<file path="src/rtl/pwm_vnb_pkg.sv">
// -----------------------------------------------------------------------------
// pwm_vnb_pkg
// Shared constants for the pwm_vnb PWM generator and its period counter.
//   CNT_W_DEF : default counter / duty width
//   CNT_MAX   : terminal count of the default-width counter
//   cnt_max_f : terminal (all-ones) count for an arbitrary counter width
// -----------------------------------------------------------------------------
package pwm_vnb_pkg;

  function automatic int unsigned cnt_max_f(input int unsigned w);
    return (32'd1 << w) - 32'd1;
  endfunction

  localparam int CNT_W_DEF = 4;
  localparam int CNT_MAX   = 15;

endpackage

</file>
<file path="src/rtl/pwm_vnb_cnt.sv">
// -----------------------------------------------------------------------------
// pwm_vnb_cnt
// Free-running enabled up-counter that wraps at its all-ones value, with a
// combinational terminal-count flag decoded from the registered count.
// Ports:
//   clk   in  : clock, rising edge
//   rst_n in  : asynchronous active-low reset (count -> 0)
//   ce    in  : count enable; count holds when low
//   cnt   out : current (registered) count
//   tc    out : high while cnt is at its terminal value
// -----------------------------------------------------------------------------
module pwm_vnb_cnt
  import pwm_vnb_pkg::*;
#(
  parameter int CNT_W = CNT_W_DEF
) (
  input  logic             clk,
  input  logic             rst_n,
  input  logic             ce,
  output logic [CNT_W-1:0] cnt,
  output logic             tc
);

  localparam logic [CNT_W-1:0] TC_VAL = CNT_W'(cnt_max_f(CNT_W));

  logic [CNT_W-1:0] cnt_d;
  logic [CNT_W-1:0] cnt_q;

  // Next count: increment with natural wrap when enabled, otherwise hold.
  always_comb begin
    cnt_d = cnt_q;
    if (ce) begin
      cnt_d = cnt_q + CNT_W'(1);
    end else begin
      cnt_d = cnt_q;
    end
  end

  // Count register.
  always_ff @(posedge clk or negedge rst_n) begin
    if (!rst_n) begin
      cnt_q <= {CNT_W{1'b0}};
    end else begin
      cnt_q <= cnt_d;
    end
  end

  assign cnt = cnt_q;
  assign tc  = (cnt_q == TC_VAL);

endmodule

</file>
<file path="src/rtl/pwm_vnb.sv">
// -----------------------------------------------------------------------------
// pwm_vnb
// PWM generator with a 2**CNT_W-clock period. PWM is high while the period
// counter is below the effective duty; Chk marks the clock after each wrap.
// Optional feature: define PWM_VNB_SHADOW_EN to latch the duty code only at
// period boundaries (the first period after reset then runs with duty 0).
// Without it, the duty inputs feed the compare directly.
// Ports:
//   CLK        in  : clock, rising edge
//   RST_N      in  : asynchronous active-low reset
//   CE         in  : count enable; all state holds when low
//   D0..D3     in  : duty code {D3,D2,D1,D0}, D0 = LSB
//   PWM        out : registered PWM output
//   Chk        out : registered one-clock period-marker pulse
// -----------------------------------------------------------------------------
module pwm_vnb
  import pwm_vnb_pkg::*;
#(
  parameter int CNT_W = CNT_W_DEF
) (
  input  logic CLK,
  input  logic RST_N,
  input  logic CE,
  input  logic D0,
  input  logic D1,
  input  logic D2,
  input  logic D3,
  output logic PWM,
  output logic Chk
);

  logic [3:0]       duty_raw_s;
  logic [CNT_W-1:0] duty_in_s;
  logic [CNT_W-1:0] duty_eff_s;
  logic [CNT_W-1:0] cnt_s;
  logic             tc_s;

  logic pwm_d;
  logic pwm_q;
  logic chk_d;
  logic chk_q;

  // The duty port list is fixed at four bits; it is resized to the counter.
  assign duty_raw_s = {D3, D2, D1, D0};
  assign duty_in_s  = CNT_W'(duty_raw_s);

  pwm_vnb_cnt #(
    .CNT_W (CNT_W)
  ) u_cnt (
    .clk   (CLK),
    .rst_n (RST_N),
    .ce    (CE),
    .cnt   (cnt_s),
    .tc    (tc_s)
  );

`ifdef PWM_VNB_SHADOW_EN
  logic [CNT_W-1:0] duty_d;
  logic [CNT_W-1:0] duty_q;

  // Shadow duty: reload only on the enabled edge that closes a period.
  always_comb begin
    duty_d = duty_q;
    if (CE && tc_s) begin
      duty_d = duty_in_s;
    end else begin
      duty_d = duty_q;
    end
  end

  // Shadow duty register.
  always_ff @(posedge CLK or negedge RST_N) begin
    if (!RST_N) begin
      duty_q <= {CNT_W{1'b0}};
    end else begin
      duty_q <= duty_d;
    end
  end

  assign duty_eff_s = duty_q;
`else
  assign duty_eff_s = duty_in_s;
`endif

  // Compare uses the pre-increment count; Chk only fires on an enabled wrap.
  always_comb begin
    pwm_d = pwm_q;
    chk_d = 1'b0;
    if (CE) begin
      pwm_d = (cnt_s < duty_eff_s);
      chk_d = tc_s;
    end else begin
      pwm_d = pwm_q;
      chk_d = 1'b0;
    end
  end

  // Output registers.
  always_ff @(posedge CLK or negedge RST_N) begin
    if (!RST_N) begin
      pwm_q <= 1'b0;
      chk_q <= 1'b0;
    end else begin
      pwm_q <= pwm_d;
      chk_q <= chk_d;
    end
  end

  assign PWM = pwm_q;
  assign Chk = chk_q;

endmodule

</file>
<file path="config.mk">
export PLATFORM = asap7
export DESIGN_NAME = pwm_vnb
export DESIGN_NICKNAME = d
export VERILOG_FILES = /design/src/rtl/pwm_vnb_pkg.sv /design/src/rtl/pwm_vnb_cnt.sv /design/src/rtl/pwm_vnb.sv
export SDC_FILE = /design/constraint.sdc
export NUM_CORES = 1
export LEC_CHECK = 0
export BUFFER_PORTS_ARGS = -buffer_cell BUFx2_ASAP7_75t_R
export CORE_AREA = 1.5 1.5 5.6 5.8
export CORNER = WC
export CTS_CLUSTER_DIAMETER = 30
export DETAILED_ROUTE_END_ITERATION = 8
export DIE_AREA = 0 0 7.1 7.3
export GPL_ROUTABILITY_DRIVEN = 0
export SLEW_MARGIN = 40
export SYNTH_ARGS = -nofsm -noshare
export SYNTH_HDL_FRONTEND = slang
export SYNTH_SLANG_ARGS = --single-unit
export TNS_END_PERCENT = 20
</file>
<file path="constraint.sdc">
# times in ps, capacitances in fF
create_clock -name CLK -period 680 [get_ports CLK]
set_clock_uncertainty 20 [all_clocks]
set_input_delay 136 -clock CLK [delete_from_list [all_inputs] [get_ports CLK]]
set_output_delay 136 -clock CLK [all_outputs]
set_load 2 [all_outputs]
</file>
==> metrics.yaml, run 1 <==
p_total_mw: 0.03976
netlist_instances: 30
start_util_pct: 28.80
synth_cell_types: 18
synth_simple_gate_area_share_pct: 19.44
startpoint: "PWM"
layout_min_cycle_time_ps: 358.0
drive_above_1_share_pct: 42.22
cts_buffers: 3
nets: 54
crit_fanout: 2
wire_per_inst_um: 1.000
clkSinkCount: 6
swShare_pct: 31.41
via_count: 307
arrival_ps: 202
grt_max_degree: 7
outcome: "finished, final reports clean"
cts.path.max_buffers: 2
ys_ff_latch: 6
postCtsSetupBuffers: 0
cts_resized: 0
grt_pass1_wl_um: 123
cts_hold_buf: 0
overflow: 0
synth_area_um2: 4.724
critical_path_class: "reg2out"
max_freq_mhz: 2793
htree_levels: 1
critPathBufInv: 2
setup.worst_path.end_class: "primary output"
synth-compound-area-share_pct: 11.73
path_cells: "INVx1 -> BUFx2"
first_global_vias: 281
m3_length_um: 28
insertedDiodeCount: 0
grt_use_total_pct: 2.040
r2r-start: "u_cnt.cnt[0]"
synth_comb_area_leader: "simple AND/OR/NAND/NOR gates"
relSlewSlack_pct: 71.82
drtAntennaViolNets: 0
worstMarginPinSlew_ps: 90.18
final.period_utilization_pct: 52.65
die-area_um2: 51.83
hold_viol_final: 0
setup_viol: 0
routed_wl_um: 75
synthAdderAreaFrac_pct: 0
clock_latency_ps: 52
rows: 15
power.leakage_nw: 49.14
cp_top_family: "flip-flops"
ys_warn_count: 1
wl_m4_um: 3
power_switching_mw: 0.01249
drc: 0
io_pins: 9
clkPwrFrac_pct: 15.8
clk_pin_slew_ps: 19
synth_xor_area_share_pct: 13.89
cts_root_buf: "BUFx2"
slowest_delay_ps: 97
drt_iter0_drc: 1
seqPwrFrac_pct: 47.4
core-area_um2: 16.40
irDropWorstVdd_uv: 1158
area_growth_pct: 37.03
avgSynthCellArea_um2: 0.1575
max_cap_viol_count: 0
m2Wirelength_um: 37
hold_path_class: "in2async"
port_buffers: 8
viasPerCell: 4.093
internal_power_mw: 0.02722
dr.pass1.iters: 2
combPwrFrac_pct: 36.8
seq_area_frac_synth_pct: 48.15
required_ps: 524
setup_tns_ps: 0
slowest_stage: "DFFASRHQNx1"
startpoint_type: "flop"
die-width_um: 7.100
power.density_nw_per_um2: 6142
die_h_um: 7.300
dp_hpwl_um: 63.60
maxSlewViolCount: 0
rsz0062_at_grt: "no"
cts_tree: "built"
-- through the flow --
stage               hold slack (ps)  setup WS (ps)  util, %  std cells  cell area, um^2
finish                        59.37          322.0    39.47         75            6.474
global route                  56.96          314.1    39.47         75            6.474
CTS                           58.37          319.6    39.47         75            6.474
detailed placement            89.25          298.4    38.13         72            6.255
global placement              89.26          300.3    38.13         72            6.255
floorplan                     82.96          335.9        -         35            4.943
-- power by group through the flow --
stage                     logic, mW  registers (mW)  clock network (mW)
after global placement       0.0147          0.0190                   0
final                        0.0146          0.0188             0.00629
after detailed placement     0.0148          0.0191                   0
after floorplan              0.0144          0.0183                   0
after global routing         0.0155          0.0192             0.00672
after CTS                    0.0149          0.0189             0.00642
-- synthesized netlist by cell type --
cell / count / area (um^2)
AND2x2: 2 / 0.1750
AND3x1: 1 / 0.08748
AO21x1: 2 / 0.1750
BUFx6f: 1 / 0.1458
DFFASRHQNx1: 6 / 2.274
INVx1: 3 / 0.1312
NAND2x1: 1 / 0.08748
NOR2x1: 2 / 0.1750
OA211x2: 1 / 0.1166
OA22x2: 1 / 0.1458
OAI21x1: 1 / 0.1166
OR3x1: 2 / 0.1750
OR4x1: 1 / 0.1021
OR4x2: 1 / 0.1166
TIEHIx1: 1 / 0.04374
XNOR2x1: 1 / 0.1750
XNOR2x2: 1 / 0.1604
XOR2x2: 2 / 0.3208
-- flip-flops by register name (all words and copies together), names as in the netlist --
| register | flops |
|---|---|
| u_cnt.cnt | 4 |
| PWM | 1 |
| Chk | 1 |
-- logic make-up after synthesis --
kind of cell	Yosys count
flip-flops	6
buffers and inverters	4
AO/OA/AOI/OAI	5
AND/OR/NAND/NOR	10
other	1
XOR/XNOR	4
-- cell type report --
type / instances / area, um^2
repair buffers: 8 / 0.5832
multi-input cells: 19 / 2.129
flip-flops and latches: 6 / 2.274
fillers: 96 / 9.929
tie cells: 6 / 0.2624
inverters: 3 / 0.1312
clock buffers: 3 / 0.2187
well taps: 30 / 0.8748
-- cell usage in the layout (no fill, tap or decap), types with 2 or more instances in the layout --
cell type,synthesis,final
AO21x1,2,2
XOR2x2,2,2
NOR2x1,2,2
AND2x2,2,2
INVx1,3,3
BUFx2,0,11
OR3x1,2,2
DFFASRHQNx1,6,6
TIEHIx1,1,6
-- final timing paths --
path / end / slack (ps) / depth (start not counted)
max: PWM / 322 / 2
min: u_cnt.cnt[1] / 59 / 1
max reg2reg: u_cnt.cnt[3] / 368 / 2
min reg2reg: Chk / 88 / 1
max in group asynchronous: u_cnt.cnt[2] / 566 / 1
min in group CLK: Chk / 88 / 1
-- layer usage --
layer	GRT usage [%]	part of all wire, %	vias up
M7	0	0	-
M6	0	0	0
M5	2.205	8.0	0
M4	0.4866	4.0	6
M3	2.711	37	12
M2	4.863	49	168
M1	-	-	121
(Power assumes the default switching activity.)
==> run 2: changes to the inputs <==
==> constraint.sdc (replaced) <==
# times in ps, capacitances in fF
create_clock -name CLK -period 320 [get_ports CLK]
set_clock_uncertainty 20 [all_clocks]
set_input_delay 64 -clock CLK [delete_from_list [all_inputs] [get_ports CLK]]
set_output_delay 64 -clock CLK [all_outputs]
set_load 2 [all_outputs]
==> metrics.yaml, run 2 (same netlist as run 1, synthesis figures left out) <==
outcome: "finished, final reports clean"
irDropWorstVdd_uv: 2710
power.leakage_nw: 52.92
clkPwrFrac_pct: 15.2
relSlewSlack_pct: 77.85
drc: 0
insertedDiodeCount: 0
r2r-start: "u_cnt.cnt[2]"
cts_root_buf: "BUFx2"
port_buffers: 8
clkSinkCount: 6
start_util_pct: 28.80
area_growth_pct: 43.21
cts.path.max_buffers: 2
via_count: 306
final.period_utilization_pct: 93.18
seqPwrFrac_pct: 43.3
stdcell_count: 79
startpoint: "u_cnt.cnt[2]"
first_global_vias: 315
dr.pass1.iters: 2
cts_resized: 0
required_ps: 324
cts_hold_buf: 1
arrival_ps: 302
final_util_pct: 41.24
m2Wirelength_um: 36
dpl.cell_count: 75
setup_viol: 0
grt_pass1_wl_um: 134
nets: 58
worstMarginPinSlew_ps: 70.89
internal_power_mw: 0.06048
drive_above_1_share_pct: 46.94
final_cell_mix: "BUFx2, DFFASRHQNx1, TIEHIx1, INVx1"
timing.hold.ws_ps: 9.490
rows: 15
io_pins: 9
layout_min_cycle_time_ps: 298.2
layout_commonest_cell: "BUFx2"
cts_tree: "built"
max_freq_mhz: 3354
ff2ff_path_depth: 2
crit_fanout: 4
setup.worst_path.end_class: "flop"
largest_register_ffs: 4
die-area_um2: 51.83
setup_tns_ps: 0
swShare_pct: 31.13
critical_path_class: "reg2reg"
core-area_um2: 16.40
overflow: 0
viasPerCell: 3.873
hold_viol_final: 0
max_cap_viol_count: 0
clk_pin_slew_ps: 19
postCtsSetupBuffers: 0
m3_length_um: 27
dp_hpwl_um: 62.50
drtAntennaViolNets: 0
htree_levels: 1
power.density_nw_per_um2: 12990
fillers: 93
cts_buffers: 3
die_h_um: 7.300
clock_latency_ps: 52
wire_per_inst_um: 0.9747
die-width_um: 7.100
rsz0062_at_grt: "no"
grt_max_degree: 7
maxSlewViolCount: 0
hold_path_class: "in2async"
power_switching_mw: 0.02737
grt_use_total_pct: 2.253
wl_m4_um: 3
combPwrFrac_pct: 41.5
routed_wl_um: 77
startpoint_type: "flop"
drt_iter0_drc: 8
-- run 2: changes by cell type in the layout (fill, tap and decap cells not counted) --
cell   delta
BUFx2     +4
-- run 2: power by group through the flow --
stage	Sequential [mW]	Combinational, mW	Clock [mW]
floorplan	0.0389	0.0306	0
global placement	0.0382	0.0366	0
detailed placement	0.0384	0.0365	0
CTS	0.0381	0.0370	0.0139
global route	0.0387	0.0383	0.0148
finish	0.0380	0.0365	0.0133
-- run 2: path summary, 6_finish.rpt --
path / to / slack (ps)
max: u_cnt.cnt[3] / 22
min: u_cnt.cnt[1] / 9
max reg2reg: u_cnt.cnt[3] / 22
min reg2reg: u_cnt.cnt[1] / 99
max in group asynchronous: u_cnt.cnt[3] / 255
min in group CLK: u_cnt.cnt[0] / 36
-- run 2: layout make-up --
cell class / count / area, um^2 / share of cell area [%]
Tie cell: 6 / 0.2624 / 3.879
Sequential cell: 6 / 2.274 / 33.62
Timing Repair Buffer: 12 / 0.8748 / 12.93
Tap cell: 30 / 0.8748 / 12.93
Multi-Input combinational cell: 19 / 2.129 / 31.47
Clock buffer: 3 / 0.2187 / 3.233
Inverter: 3 / 0.1312 / 1.940
-- run 2: critical path, cell delays in order (launching register included) --
cell	delay (ps)
DFFASRHQNx1	113
OR4x2	83
XOR2x2	54
-- run 2: through the flow --
step / instance area [um^2] / total power [mW] / worst slack (ps)
2_1_floorplan: 4.943 / 0.06951 / 1.660
3_5_place_dp: 6.474 / 0.07496 / 21.48
4_1_cts: 6.765 / 0.08890 / 20.88
3_3_place_gp: 6.474 / 0.07484 / 24.19
5_1_grt: 6.765 / 0.09181 / 15.87
6_report: 6.765 / 0.08789 / 21.84
-- run 2: metal layers --
metal	up-vias	global-route usage [%]	part of all wire, %
M7	-	0	0
M6	0	0	0
M5	0	2.884	10
M4	7	0.6488	3.9
M3	12	3.216	35
M2	157	4.658	47
M1	130	-	-
